`src/rtl/mmc1_serial_writer.sv`:
```
// ============================================================================
// Module      : mmc1_serial_writer
// Description : CPU-side bus master that serialises 5-bit MMC1 register loads
//               (and the D7 shift-register reset) onto the cartridge bus.
// Revision    : 1.0 - initial release
// ============================================================================
`default_nettype none

module mmc1_serial_writer #(
    parameter int M2_LOW_CLKS     = 3,
    parameter int M2_HIGH_CLKS    = 3,
    parameter int ROMSEL_DLY_CLKS = 1,
    parameter int GAP_CYCLES      = 1
) (
    input  logic       SYS_CLK,
    input  logic       SYS_RST,
    input  logic       CMD_VALID,
    output logic       CMD_READY,
    input  logic       CMD_RESET,
    input  logic [1:0] CMD_REG,
    input  logic [4:0] CMD_DATA,
    output logic       DONE,
    output logic       CPU_M2,
    output logic       nCPU_ROMSEL,
    output logic       nCPU_RW,
    output logic       CPU_A13,
    output logic       CPU_A14,
    output logic       CPU_D0,
    output logic       CPU_D7
);

    localparam int c_cyc_clks = M2_LOW_CLKS + M2_HIGH_CLKS;
    localparam int c_ph_w     = $clog2(c_cyc_clks);
    localparam int c_gap_w    = (GAP_CYCLES > 1) ? $clog2(GAP_CYCLES) : 1;

    localparam logic [c_ph_w-1:0]  c_ph_last    = c_ph_w'(c_cyc_clks - 1);
    localparam logic [c_ph_w-1:0]  c_ph_m2_rise = c_ph_w'(M2_LOW_CLKS);
    localparam logic [c_ph_w-1:0]  c_ph_sel     = c_ph_w'(M2_LOW_CLKS + ROMSEL_DLY_CLKS);
    localparam logic [c_gap_w-1:0] c_gap_last   = c_gap_w'(GAP_CYCLES - 1);
    localparam logic [2:0]         c_bit_last   = 3'd4;

    if (M2_LOW_CLKS < 1) begin : g_chk_low
        $error("M2_LOW_CLKS must be at least 1");
    end
    if (M2_HIGH_CLKS < 2) begin : g_chk_high
        $error("M2_HIGH_CLKS must be at least 2");
    end
    if (ROMSEL_DLY_CLKS < 1 || ROMSEL_DLY_CLKS >= M2_HIGH_CLKS) begin : g_chk_dly
        $error("ROMSEL_DLY_CLKS must be in 1..M2_HIGH_CLKS-1");
    end
    if (GAP_CYCLES < 1) begin : g_chk_gap
        $error("GAP_CYCLES must be at least 1");
    end

    typedef enum logic [1:0] {
        S_IDLE = 2'd0,
        S_WR   = 2'd1,
        S_GAP  = 2'd2
    } state_t;

    state_t               state_q, state_d;
    logic [c_ph_w-1:0]    phase_q, phase_d;
    logic [2:0]           bit_q, bit_d;
    logic [c_gap_w-1:0]   gap_q, gap_d;
    logic                 cmd_rst_q, cmd_rst_d;
    logic [1:0]           reg_q, reg_d;
    logic [4:0]           data_q, data_d;

    logic                 ready_q, ready_d;
    logic                 busy_q, busy_d;
    logic                 done_q, done_d;
    logic                 m2_q, m2_d;
    logic                 romsel_n_q, romsel_n_d;
    logic                 rw_n_q, rw_n_d;
    logic                 d0_q, d0_d;
    logic                 d7_q, d7_d;
    logic [1:0]           addr_q, addr_d;

    logic                 w_accept;
    logic                 w_cyc_end;

    assign w_accept  = CMD_VALID && ready_q;
    assign w_cyc_end = (phase_q == c_ph_last);

    always_ff @(posedge SYS_CLK or posedge SYS_RST) begin
        if (SYS_RST) begin
            state_q    <= S_IDLE;
            phase_q    <= '0;
            bit_q      <= '0;
            gap_q      <= '0;
            cmd_rst_q  <= 1'b0;
            reg_q      <= '0;
            data_q     <= '0;
            ready_q    <= 1'b1;
            busy_q     <= 1'b0;
            done_q     <= 1'b0;
            m2_q       <= 1'b0;
            romsel_n_q <= 1'b1;
            rw_n_q     <= 1'b1;
            d0_q       <= 1'b0;
            d7_q       <= 1'b0;
            addr_q     <= '0;
        end else begin
            state_q    <= state_d;
            phase_q    <= phase_d;
            bit_q      <= bit_d;
            gap_q      <= gap_d;
            cmd_rst_q  <= cmd_rst_d;
            reg_q      <= reg_d;
            data_q     <= data_d;
            ready_q    <= ready_d;
            busy_q     <= busy_d;
            done_q     <= done_d;
            m2_q       <= m2_d;
            romsel_n_q <= romsel_n_d;
            rw_n_q     <= rw_n_d;
            d0_q       <= d0_d;
            d7_q       <= d7_d;
            addr_q     <= addr_d;
        end
    end

    always_comb begin
        state_d   = state_q;
        phase_d   = phase_q;
        bit_d     = bit_q;
        gap_d     = gap_q;
        cmd_rst_d = cmd_rst_q;
        reg_d     = reg_q;
        data_d    = data_q;
        case (state_q)
            S_IDLE: begin
                if (w_accept) begin
                    state_d   = S_WR;
                    phase_d   = '0;
                    bit_d     = '0;
                    gap_d     = '0;
                    cmd_rst_d = CMD_RESET;
                    reg_d     = CMD_REG;
                    data_d    = CMD_DATA;
                end
            end
            S_WR: begin
                phase_d = w_cyc_end ? '0 : phase_q + 1'b1;
                if (w_cyc_end) begin
                    state_d = S_GAP;
                    gap_d   = '0;
                end
            end
            S_GAP: begin
                phase_d = w_cyc_end ? '0 : phase_q + 1'b1;
                if (w_cyc_end) begin
                    if (gap_q != c_gap_last) begin
                        gap_d = gap_q + 1'b1;
                    end else if (cmd_rst_q || bit_q == c_bit_last) begin
                        state_d = S_IDLE;
                    end else begin
                        state_d = S_WR;
                        bit_d   = bit_q + 1'b1;
                    end
                end
            end
            default: begin
                state_d = S_IDLE;
            end
        endcase
    end

    // Bus pins are a registered image of the sequencer state, so they lag it by
    // one clock and never glitch; DONE/READY share that same output stage.
    always_comb begin
        busy_d     = (state_q != S_IDLE);
        ready_d    = (state_q == S_IDLE) && !w_accept;
        done_d     = (state_q == S_IDLE) && busy_q;
        m2_d       = busy_d && (phase_q >= c_ph_m2_rise);
        romsel_n_d = !((state_q == S_WR) && (phase_q >= c_ph_sel));
        rw_n_d     = (state_q != S_WR);
        d0_d       = (state_q == S_WR) && !cmd_rst_q && data_q[bit_q];
        d7_d       = (state_q == S_WR) && cmd_rst_q;
        addr_d     = reg_q;
    end

    assign CMD_READY   = ready_q;
    assign DONE        = done_q;
    assign CPU_M2      = m2_q;
    assign nCPU_ROMSEL = romsel_n_q;
    assign nCPU_RW     = rw_n_q;
    assign CPU_A13     = addr_q[0];
    assign CPU_A14     = addr_q[1];
    assign CPU_D0      = d0_q;
    assign CPU_D7      = d7_q;

endmodule

`default_nettype wire

```
`config.mk`:
```
export PLATFORM = ihp-sg13g2
export DESIGN_NAME = mmc1_serial_writer
export DESIGN_NICKNAME = d
export VERILOG_FILES = /design/src/rtl/mmc1_serial_writer.sv
export SDC_FILE = /design/constraint.sdc
export NUM_CORES = 1
export LEC_CHECK = 0
export ABC_AREA = 1
export BUFFER_PORTS_ARGS = -buffer_cell sg13g2_buf_2
export CAP_MARGIN = 40
export CORE_UTILIZATION = 23
export CTS_CLUSTER_DIAMETER = 100
export CTS_CLUSTER_SIZE = 5
export DETAILED_ROUTE_END_ITERATION = 16
export GPL_TIMING_DRIVEN = 0
export PLACE_DENSITY = 0.4
export RECOVER_POWER = 25
export SYNTH_ARGS = -nofsm -noshare
export SYNTH_HDL_FRONTEND = slang
export SYNTH_SLANG_ARGS = --single-unit
```
`constraint.sdc`:
```
create_clock -name SYS_CLK -period 1.6 [get_ports SYS_CLK]
set_input_delay 0.08 -clock SYS_CLK [delete_from_list [all_inputs] [get_ports SYS_CLK]]
set_output_delay 0.08 -clock SYS_CLK [all_outputs]
set_load 0.01 [all_outputs]
```
# After elaboration in Yosys (flattened, before gate mapping)
# Cells that the tools add are included.
[totals]
ff_bits = 27
input_bits = 11
out_inout_bits = 9
[op_classes]
add_sub_neg = 3
order_cmp = 3
n_eq_ne = 10
muxes = 20
n_reduce_logical = 23
[ops]
columns = ["op", "count"]
rows = [
  ["$mux W3", 5],
  ["$pmux W3 S2", 2],
  ["$ne A2 B2 Y1 const B", 5],
  ["$logic_and A1 B1 Y1", 8],
  ["$mux W2", 4],
  ["$reduce_and A4 Y1", 2],
  ["$add A3 B1 Y3 const B", 2],
  ["$eq A3 B3 Y1 const B", 2],
  ["$mux W1", 6],
  ["$pmux W2 S3", 1],
  ["$reduce_bool A2 Y1", 3],
  ["$reduce_and A5 Y1", 1],
  ["$lt A3 B4 Y1 const B", 1],
  ["$reduce_and A2 Y1", 2],
  ["$bmux W1 S3", 1],
  ["$ge A3 B2 Y1 const B", 1],
  ["$ge A3 B3 Y1 const B", 1],
  ["$logic_not A1 Y1", 3],
  ["$pmux W1 S3", 1],
  ["$reduce_bool A3 Y1", 1],
  ["$eq A2 B1 Y1 const B", 1],
  ["$eq A2 B2 Y1 const B", 1],
  ["$logic_not A2 Y1", 1],
  ["$ne A2 B1 Y1 const B", 1],
  ["3 further kinds", 3],
]

# Longest topological paths before layout
# Gate-level depths: netlist (run 1).
[logic_depth]
word_depth = 6
depth_mapped = 7
mapped_depth_nobuf = 7

# Worst setup path after synthesis (run 1)
# Ideal clock, no wire load.
[synth_path]
path_type = "register to register"
startpoint = "register state_q[1]"
endpoint = "register data_q[0]"
setup_ps = 118
arrival_ps = 622
path_slack_ps = 860
stages_incl_launch_ff = 4
path_buffers = 0
path_cell_list = "dfrbpq_1 nor2_2 nand2_2 mux2_1"
[synth_between]
elab_chain_cells = 2
[synth_rtl]
columns = ["item", "line", "text"]
rows = [
  ["from (decl)", "61", "state_t state_q, state_d;"],
  ["from (signal assigned)", "104", "state_q <= state_d;"],
  ["$logic_not A2 Y1", "131", "case (state_q)"],
  ["$reduce_and A2 Y1 (no source line)", "-", ""],
  ["to (signal assigned)", "110", "data_q <= data_d;"],
  ["to (decl)", "67", "logic [4:0] data_q, data_d;"],
]
# Every way passes these cells.
# A chain may end at the register's enable or synchronous reset.

# Worst setup path in the final report (run 1)
[layout_path]
startpoint = "register state_q[0]"
endpoint = "register data_q[2]"
# The elaborated chain is that of the path after synthesis.

==> results of run 1 <==
[per-layer routing]
| metal | GRT usage, % | up-vias | wire, µm |
|---|---|---|---|
| Metal2 | 7.871 | 345 | 1839 |
| Metal1 | - | 441 | - |
| Metal3 | 4.670 | 0 | 1379 |
| Metal4 | 0 | 0 | 0 |
| Metal5 | 0 | - | 0 |
[state kept, by name, indices dropped and copies added, names as in the netlist]
signal and count:
data_q 5, bit_q 3, phase_q 3, addr_d 2, addr_q 2, state_q 2
CMD_READY 1, CPU_D0 1, CPU_D7 1, CPU_M2 1, DONE 1, busy_q 1
cmd_rst_q 1, nCPU_ROMSEL 1, nCPU_RW 1
[stage by stage]
step / hold WS [ns] / total power [mW] / utilization (%) / worst slack [ns]
floorplan: 0.1931 / 1.648 / - / 0.8604
global placement: 0.2004 / 1.813 / 26.00 / 0.6156
detailed placement: 0.2034 / 1.828 / 26.52 / 0.6568
CTS: 0.05516 / 2.086 / 27.50 / 0.6338
global route: 0.05899 / 2.196 / 27.50 / 0.5586
finish: 0.06324 / 2.058 / 27.50 / 0.6526
[critical path, cell delays in order (launching register included)]
cell and delay (ns):
dfrbpq_1 0.22, nor2_2 0.13, nand2_2 0.10, buf_1 0.20, mux2_1 0.18
[final timing paths]
| kind | start | end | slack, ns | depth (start not counted) |
|---|---|---|---|---|
| max in group asynchronous | SYS_RST | DONE$_DFF_PP0_ | 1.10 | 4 |
| worst max-delay path | state_q[0]$_DFFE_PP0P_ | data_q[2]$_DFFE_PP0P_ | 0.65 | 4 |
| min in group asynchronous | SYS_RST | addr_q[0]$_DFF_PP0_ | 0.37 | 4 |
| worst min register to register | addr_d[1]$_DFFE_PP0P_ | addr_q[1]$_DFF_PP0_ | 0.22 | 0 |
| worst min-delay path | CMD_RESET | cmd_rst_q$_DFFE_PP0P_ | 0.06 | 3 |
| worst max register to register | state_q[0]$_DFFE_PP0P_ | data_q[2]$_DFFE_PP0P_ | 0.65 | 4 |
[layout make-up]
class	count	area [µm²]
Fill cell	592	6156
Sequential cell	26	1274
Multi-Input combinational cell	69	664.1
Timing Repair Buffer	25	215.9
Inverter	17	97.98
Clock buffer	5	72.58
Clock inverter	2	10.89
[power by group]
group          internal, mW  switching, mW
Combinational         0.212          0.259
Clock                 0.119          0.136
Sequential             1.24         0.0896
Total                  1.57          0.484
[cell families (layout without fill, tap and decap cells)]
kind of cell           count (synthesis)  count (layout)  share of synthesized area [%]
and+or+nand+nor                       53              53                          21.84
DFF                                   26              26                          62.57
buffers and inverters                 17              49                          4.813
AOI/OAI and AO/OA                      9               9                          4.544
muxes                                  7               7                          6.239
[synth_stat cells (all sizes together)]
master,n,share of area (%)
dfrbpq,26,63
nand2,25,9.6
inv,17,4.8
nor2,15,6.4
nand3,8,3.6
mux2,7,6.2
a21oi,5,2.5
nor2b,2,0.89
nor3,2,0.89
o21ai,2,0.89
a21o,1,0.62
a22oi,1,0.53
nand2b,1,0.45
==> flow_summary.toml, run 1 <==
[floorplanning]
die_area_mm2 = 0.01666
taps = 0
core-area_mm2 = 0.008491
die_w_um = 129.1
die-height_um = 129.1
initial_core_util_pct = 23.97
rows = 24
io_pins = 20

[route]
ant_nets = 0
drcViolationCount = 0
wl_um = 3219
dr.pass1.iters = 4
vias_per_cell = 5.458
wire_per_inst_um = 22.35
via_count = 786
first_iter_violations = 18

[final_layout]
syn2layout_area_growth_pct = 14.71
finalNetCount = 155
layoutNonFillerInstCount = 144
final_common_cell = "dfrbpq_1"
design_area_mm2 = 0.002335
drive_above_1_share_pct = 25.00
final_cell_mix = "26 x dfrbpq_1, 21 x nand2_1, 19 x buf_2, 18 x inv_1, 9 x nor2_1"
diodes = 0

[global_route]
grt_max_degree = 9
grt_pass1_wl_um = 5328
grt-ovfl-total = 0
grt_pass1_vias = 878
grt_usage_pct = 3.040
antenna_found_initial = 0

[timing]
hold_violations = 0
worst_pin_slew_ns = 0.2516
min_period_over_period_pct = 59.21
finalMaxSlewViolations = 0
slew_headroom_pct = 89.97
final.setup.tns_ns = 0
skew_ns = 0.006550
clock.fmax_mhz = 1056
rsz0062_at_grt = "no"
setup_viol = 0
layout_min_cycle_time_ns = 0.9474
drv_fanout = 0

[pwr]
ir_drop_uv = 4305
power_density_mw_per_mm2 = 881.4
leakage_nw = 391.2

[clock_network]
cts_made_buffers = 5
cts_setup_buffers = 0
cts_sinks = 26
cts_max_path_buffers = 2
cts_resized = 0
htreeDepth = 2
root_buffer = "buf_4"
cts_hold_buf = 0
clock_latency_ns = 0.20
cts_tree = "built"
clkTransAtPathRegs_ns = 0.05

[logic_synthesis]
syn_inst = 112
synth-seq-cells = 26
seq_area_frac_synth_pct = 62.57
synth_fp_nets = 123
ys_types = 17
yosys_warnings = 1
avgSynthCellArea_um2 = 18.18
syn_area_mm2 = 0.002036

[critical_path]
critPathKind = "reg -> reg"
endpoint_kind = "flop"
cp-start-kind = "flop"
arrival_ns = 1.03
cp_max_fo = 8
cp.required_ns = 1.68

[placed_design]
gp_congestion = 0.4355
dpl.hpwl_um = 2533
dp.cells = 137
place_area_mm2 = 0.002252
io_buffers = 19

[hold_path]
min-delay-path-class = "in -> reg"

[status]
status = "complete, no violations"

[flow_run]
cap_viol_max_count = 0
Power figures use the tool's default switching activity.
==> run 2, diff against run 1 <==
--- a/config.mk
+++ b/config.mk
@@ -5,7 +5,7 @@
 export SDC_FILE = /design/constraint.sdc
 export NUM_CORES = 1
 export LEC_CHECK = 0
-export ABC_AREA = 1
+export ABC_AREA = 0
 export BUFFER_PORTS_ARGS = -buffer_cell sg13g2_buf_2
 export CAP_MARGIN = 40
 export CORE_UTILIZATION = 23
@@ -13,7 +13,7 @@
 export CTS_CLUSTER_SIZE = 5
 export DETAILED_ROUTE_END_ITERATION = 16
 export GPL_TIMING_DRIVEN = 0
-export PLACE_DENSITY = 0.4
+export PLACE_DENSITY = 0.41
 export RECOVER_POWER = 25
 export SYNTH_ARGS = -nofsm -noshare
 export SYNTH_HDL_FRONTEND = slang
==> constraint.sdc (replaced) <==
create_clock -name SYS_CLK -period 0.8 [get_ports SYS_CLK]
set_input_delay 0.04 -clock SYS_CLK [delete_from_list [all_inputs] [get_ports SYS_CLK]]
set_output_delay 0.04 -clock SYS_CLK [all_outputs]
set_load 0.01 [all_outputs]
==> flow_summary.toml, run 2 <==
[status]
status = "finished, violations left"
failed_checks = "negative setup slack"

[placed_design]
place_area_mm2 = 0.002433
gp_congestion = 0.4355
dpl.hpwl_um = 2621
io_buffers = 19

[logic_synthesis]
yosysTopAreaCellShare_pct = 57.73
dominantRegCellSynth = "dfrbpq_1"
synth-seq-cells = 26
synth_fp_nets = 119
yosysMostFrequentCell = "dfrbpq_1"
avgSynthCellArea_um2 = 20.43
synth_commonest_cells = "26 x dfrbpq_1, 12 x inv_1, 7 x mux2_2, 7 x nand2_1"
seq_area_frac_synth_pct = 57.73
syn_area_mm2 = 0.002206
synth_area_leader_cell = "dfrbpq_1"
syn_inst = 108
ys_types = 24
yosys_warnings = 1
synth_area_leaders = "dfrbpq_1 58%, mux2_2 6.3%, mux2_1 4.9%"

[final_layout]
regMostFlops = "data_q"
syn2layout_area_growth_pct = 29.36
fillCellCount = 619
final_cell_mix = "25 x buf_1, 23 x buf_2, 19 x dfrbpq_1, 13 x inv_1"
post-route-util_pct = 31.00
drive_above_1_share_pct = 39.29
diodes = 0
final_common_cell = "buf_1"
largest_reg_flops = 5
reg_top3 = "data_q: 5 flops, bit_q: 3 flops, phase_q: 3 flops"
design_area_mm2 = 0.002854
finalNetCount = 178

[clock_network]
root_buffer = "buf_4"
cts_made_buffers = 5
cts_tree = "built"
clock_latency_ns = 0.19
cts_max_path_buffers = 2
cts_sinks = 26
htreeDepth = 2
clkTransAtPathRegs_ns = 0.05

[timing]
worst_pin_slew_ns = 0.2402
layout_min_cycle_time_ns = 0.8730
rsz0062_at_grt = "yes"
finalMaxSlewViolations = 0
setup_slack_ns = -0.07302
clock.fmax_mhz = 1145
drv_fanout = 0
final.setup.tns_ns = -0.7287
skew_ns = 0.007301
min_period_over_period_pct = 109.1
setup_viol = 13
hold_violations = 0
slew_headroom_pct = 90.42

[global_route]
antenna_found_initial = 0
grt_usage_pct = 2.985
grt-ovfl-total = 0
grt_pass1_vias = 919
grt_max_degree = 9
grt_pass1_wl_um = 5875

[floorplanning]
die_area_mm2 = 0.01767
taps = 0
rows = 25
core-area_mm2 = 0.009208
die-height_um = 132.9
die_w_um = 132.9
initial_core_util_pct = 23.96
io_pins = 20

[critical_path]
cp.required_ns = 0.89
critPathKind = "reg -> reg"
worst_path_max_delay_cell = "dfrbpq_2"
worstPathCellList = "buf_8 > nand2b_1 > a21o_1 > mux2_1 > a21o_1"
cp_max_fo = 4
cp-start-kind = "flop"
endpoint_kind = "flop"
cp_common_cell = "a21o_1"
max_stage_delay_ns = 0.22
arrival_ns = 0.96

[flow_run]
cap_viol_max_count = 0

[route]
wl_metal3_um = 1547
ant_nets = 0
via_count = 914
wire_per_inst_um = 22.99
first_iter_violations = 49
dr.pass1.iters = 4
drcViolationCount = 0
metal4_length_um = 14
drt-metal2-wl_um = 2301
wl_um = 3863
vias_per_cell = 5.440

[pwr]
power.total_mw = 4.908
ir_drop_uv = 5757
power_density_mw_per_mm2 = 1720
leakage_nw = 412.6

[hold_path]
min-delay-path-class = "in -> reg"
-- run 2: changes by cell type in the layout (fill, tap and decap cells not counted), sizes merged, moves of 5 or more --
cell,previous run,this run
nor2,15,4
mux2,7,13
and2,0,8
nand2,25,7
buf,30,60
inv,19,14
nand3,8,1
-- run 2: metal layers --
metal | share of wire (%) | GRT usage, % | vias up
Metal1 | - | - | 509
Metal2 | 60 | 7.715 | 400
Metal3 | 40 | 4.607 | 5
Metal4 | 0.36 | 0 | 0
Metal5 | 0 | 0 | -
-- run 2: final timing paths --
kind / slack (ns) / depth (start not counted) / start / endpoint
min in group asynchronous: 0.19 / 3 / SYS_RST / phase_q[2]$_DFFE_PP0P_
worst min register to register: 0.21 / 0 / addr_d[0]$_DFFE_PP0P_ / addr_q[0]$_DFF_PP0_
worst max-delay path: -0.07 / 5 / state_q[1]$_DFFE_PP0P_ / phase_q[1]$_DFFE_PP0P_
max in group asynchronous: 0.14 / 5 / SYS_RST / CPU_D7$_DFF_PP0_
worst max register to register: -0.07 / 5 / state_q[1]$_DFFE_PP0P_ / phase_q[1]$_DFFE_PP0P_
worst min-delay path: 0.04 / 2 / CMD_DATA[3] / data_q[3]$_DFFE_PP0P_
-- run 2: cells by family (layout without fill, tap and decap cells) --
family / after synthesis / count (layout) / synth area share [%]
simple gates: 35 / 35 / 14.64
flops: 26 / 26 / 57.73
compound gates: 19 / 19 / 9.619
buf+inv: 15 / 75 / 6.744
mux: 13 / 13 / 11.27
-- run 2: report_power, final --
group | switching, mW | internal (mW)
Sequential | 0.189 | 2.54
Clock | 0.277 | 0.253
Combinational | 0.672 | 0.980
Total | 1.14 | 3.77
-- run 2: timing repair --
action,4_1_cts,5_1_grt
gates cloned,0,0
setup buffers,14,16
setup endpoints to repair,20,25
hold buffers,0,1
resized for setup,14,19
endpoints found under the hold margin,0,1
pin swaps,3,11
-- run 2: cell type report --
type	instances	area, µm²	area share [%]
clock inverters	2	10.89	0.3814
repair buffers	53	538.9	18.88
multi-input cells	67	832.8	29.18
flip-flops and latches	26	1286	45.07
clock buffers	6	79.83	2.797
plain buffers	2	38.10	1.335
inverters	12	67.13	2.352
-- run 2: worst max-delay path: cells and delay by family, from the launching register on --
kind / cells / cell delay, ns
compound gates: 2 / 0.24
flops: 1 / 0.22
mux: 1 / 0.12
buf+inv: 1 / 0.09
simple gates: 1 / 0.09
-- run 2: stage by stage --
step / hold WS, ns / setup slack, ns / cells
after global routing: 0.02024 / -0.1300 / 168
after global placement: 0.1992 / -0.1529 / 127
after CTS: 0.001510 / -0.1088 / 154
final: 0.03981 / -0.07302 / 168
after floorplan: 0.1356 / -0.06883 / 108
after detailed placement: 0.2024 / -0.6017 / 133
==> run 3, diff against run 2 <==
--- a/config.mk
+++ b/config.mk
@@ -6,14 +6,16 @@
 export NUM_CORES = 1
 export LEC_CHECK = 0
 export ABC_AREA = 0
-export BUFFER_PORTS_ARGS = -buffer_cell sg13g2_buf_2
 export CAP_MARGIN = 40
+export CELL_PAD_IN_SITES_DETAIL_PLACEMENT = 0
+export CELL_PAD_IN_SITES_GLOBAL_PLACEMENT = 2
 export CORE_UTILIZATION = 23
 export CTS_CLUSTER_DIAMETER = 100
 export CTS_CLUSTER_SIZE = 5
 export DETAILED_ROUTE_END_ITERATION = 16
+export DONT_BUFFER_PORTS = 1
 export GPL_TIMING_DRIVEN = 0
-export PLACE_DENSITY = 0.41
+export PLACE_DENSITY = 0.53
 export RECOVER_POWER = 25
 export SYNTH_ARGS = -nofsm -noshare
 export SYNTH_HDL_FRONTEND = slang
==> flow_summary.toml, run 3 (same netlist as run 2, synthesis figures left out) <==
[clock_network]
htreeDepth = 2
clock_latency_ns = 0.19
cts_sinks = 26
clkTransAtPathRegs_ns = 0.05
cts_made_buffers = 5
cts_tree = "built"
root_buffer = "buf_4"
cts_max_path_buffers = 2

[final_layout]
drive_above_1_share_pct = 26.25
final_cell_mix = "30 x buf_1, 20 x dfrbpq_1, 13 x inv_1, 8 x dlygate4sd3_1"
syn2layout_area_growth_pct = 26.32
reg_top3 = "data_q: 5 flops, bit_q: 3 flops, phase_q: 3 flops"
final_common_cell = "buf_1"
regMostFlops = "data_q"
diodes = 0
finalNetCount = 170
layoutNonFillerInstCount = 160
largest_reg_flops = 5
design_area_mm2 = 0.002787

[global_route]
grt_usage_pct = 3.072
metal2_usage_pct = 7.928
gr-usage-metal3_pct = 4.748
grt_max_degree = 9
antenna_found_initial = 0
grt_pass1_vias = 906
grt_pass1_wl_um = 5868
gr-usage-metal4_pct = 0
grt-ovfl-total = 0
top_usage_layer = "Metal2"

[critical_path]
cp-start-kind = "flop"
max_stage_delay_ns = 0.23
arrival_ns = 0.91
worst_path_max_delay_cell = "dfrbpq_2"
critPathKind = "reg -> reg"
cp.required_ns = 0.85
cp_max_fo = 7
reg2regPathDepth = 4
worstPathCellList = "nor2b_2 > and2_2 > nand2_1 > a221oi_1"
endpoint_kind = "flop"
regToRegSetupSlack_ns = -0.06

[route]
vias_per_cell = 5.644
wl_metal3_um = 1626
drt-metal2-wl_um = 2228
metal4_length_um = 32
dr.pass1.iters = 4
drcViolationCount = 0
ant_nets = 0
first_iter_violations = 46
wl_um = 3886
wire_per_inst_um = 24.29
via_count = 903

[status]
status = "finished, violations left"
failed_checks = "negative setup slack"

[pwr]
ir_drop_uv = 7006
leakage_nw = 416.8
power_density_mw_per_mm2 = 1707
power.total_mw = 4.759

[timing]
skew_ns = 0.005003
setup_viol = 13
slew_headroom_pct = 90.98
min_period_over_period_pct = 107.5
layout_min_cycle_time_ns = 0.8598
hold_violations = 0
drv_fanout = 0
rsz0062_at_grt = "yes"
clock.fmax_mhz = 1163
hold_ws_ns = 0.03843
finalMaxSlewViolations = 0
worst_pin_slew_ns = 0.2263
setup_slack_ns = -0.05981

[placed_design]
gp_congestion = 0.4355
io_buffers = 0
dpl.hpwl_um = 2578
dp.cells = 114
place_area_mm2 = 0.002261

[floorplanning]
rows = 25
core-area_mm2 = 0.009208
taps = 0
die-height_um = 132.9
die_w_um = 132.9
io_pins = 20
initial_core_util_pct = 23.96
die_area_mm2 = 0.01767

[hold_path]
hold_path_depth = 2
min-delay-path-class = "in -> reg"

[flow_run]
cap_viol_max_count = 0
## run 3: cell count changes in the layout (fill, tap and decap cells not counted), moves of 2 or more
cell | previous run | this run
buf_1 | 25 | 30
dlygate4sd3_1 | 1 | 8
buf_2 | 23 | 5
nand2_2 | 4 | 0
buf_8 | 5 | 3
nand2_1 | 3 | 7
## run 3: worst max-delay path: cells and delay by family, from the launching register on
kind               cells  cell delay [ns]
AOI/OAI and AO/OA      1             0.13
DFF                    1             0.23
and+or+nand+nor        3             0.36
## run 3: final cells by class
| type | count | area [µm²] |
|---|---|---|
| inverter | 12 | 67.13 |
| clock buffer | 6 | 79.83 |
| buffer | 2 | 38.10 |
| multi-input combinational | 67 | 827.4 |
| fill | 612 | 6421 |
| timing repair buffer | 45 | 479.0 |
| clock inverter | 2 | 10.89 |
| sequential | 26 | 1285 |
## run 3: layer usage
metal | share of wire, % | up-vias
Metal1 | - | 493
Metal2 | 57 | 402
Metal3 | 42 | 8
Metal4 | 0.82 | 0
Metal5 | 0 | -
## run 3: what timing repair did
item	in CTS	in global routing
resized for setup	11	16
pin swaps	1	5
setup buffers	16	18
hold buffers	7	1
hold endpoints to repair	8	1
setup endpoints to repair	20	17
cloned	0	0
## run 3: worst paths after layout
kind                                        start                     end
setup / recovery           state_q[1]$_DFFE_PP0P_  state_q[0]$_DFFE_PP0P_
hold / removal                          CMD_VALID     CMD_READY$_DFF_PP1_
setup reg to reg           state_q[1]$_DFFE_PP0P_  state_q[0]$_DFFE_PP0P_
hold reg to reg             addr_d[1]$_DFFE_PP0P_     addr_q[1]$_DFF_PP0_
max in group asynchronous                 SYS_RST          DONE$_DFF_PP0_
min in group asynchronous                 SYS_RST  state_q[0]$_DFFE_PP0P_
## run 3: where the power goes
group | total, mW | switching (mW) | internal [mW]
clock network | 0.521 | 0.268 | 0.252
registers | 2.77 | 0.239 | 2.53
logic | 1.47 | 0.585 | 0.881
## run 3: stage by stage
stage          worst slack [ns]  utilization, %  setup TNS [ns]
2_1_floorplan          -0.06883               -         -0.5315
3_3_place_gp            -0.1643           24.08          -3.754
3_5_place_dp            -0.6078           24.55          -6.861
4_1_cts                 -0.1062           28.61          -1.197
5_1_grt                 -0.1245           30.27          -1.430
6_report               -0.05981           30.27         -0.6272
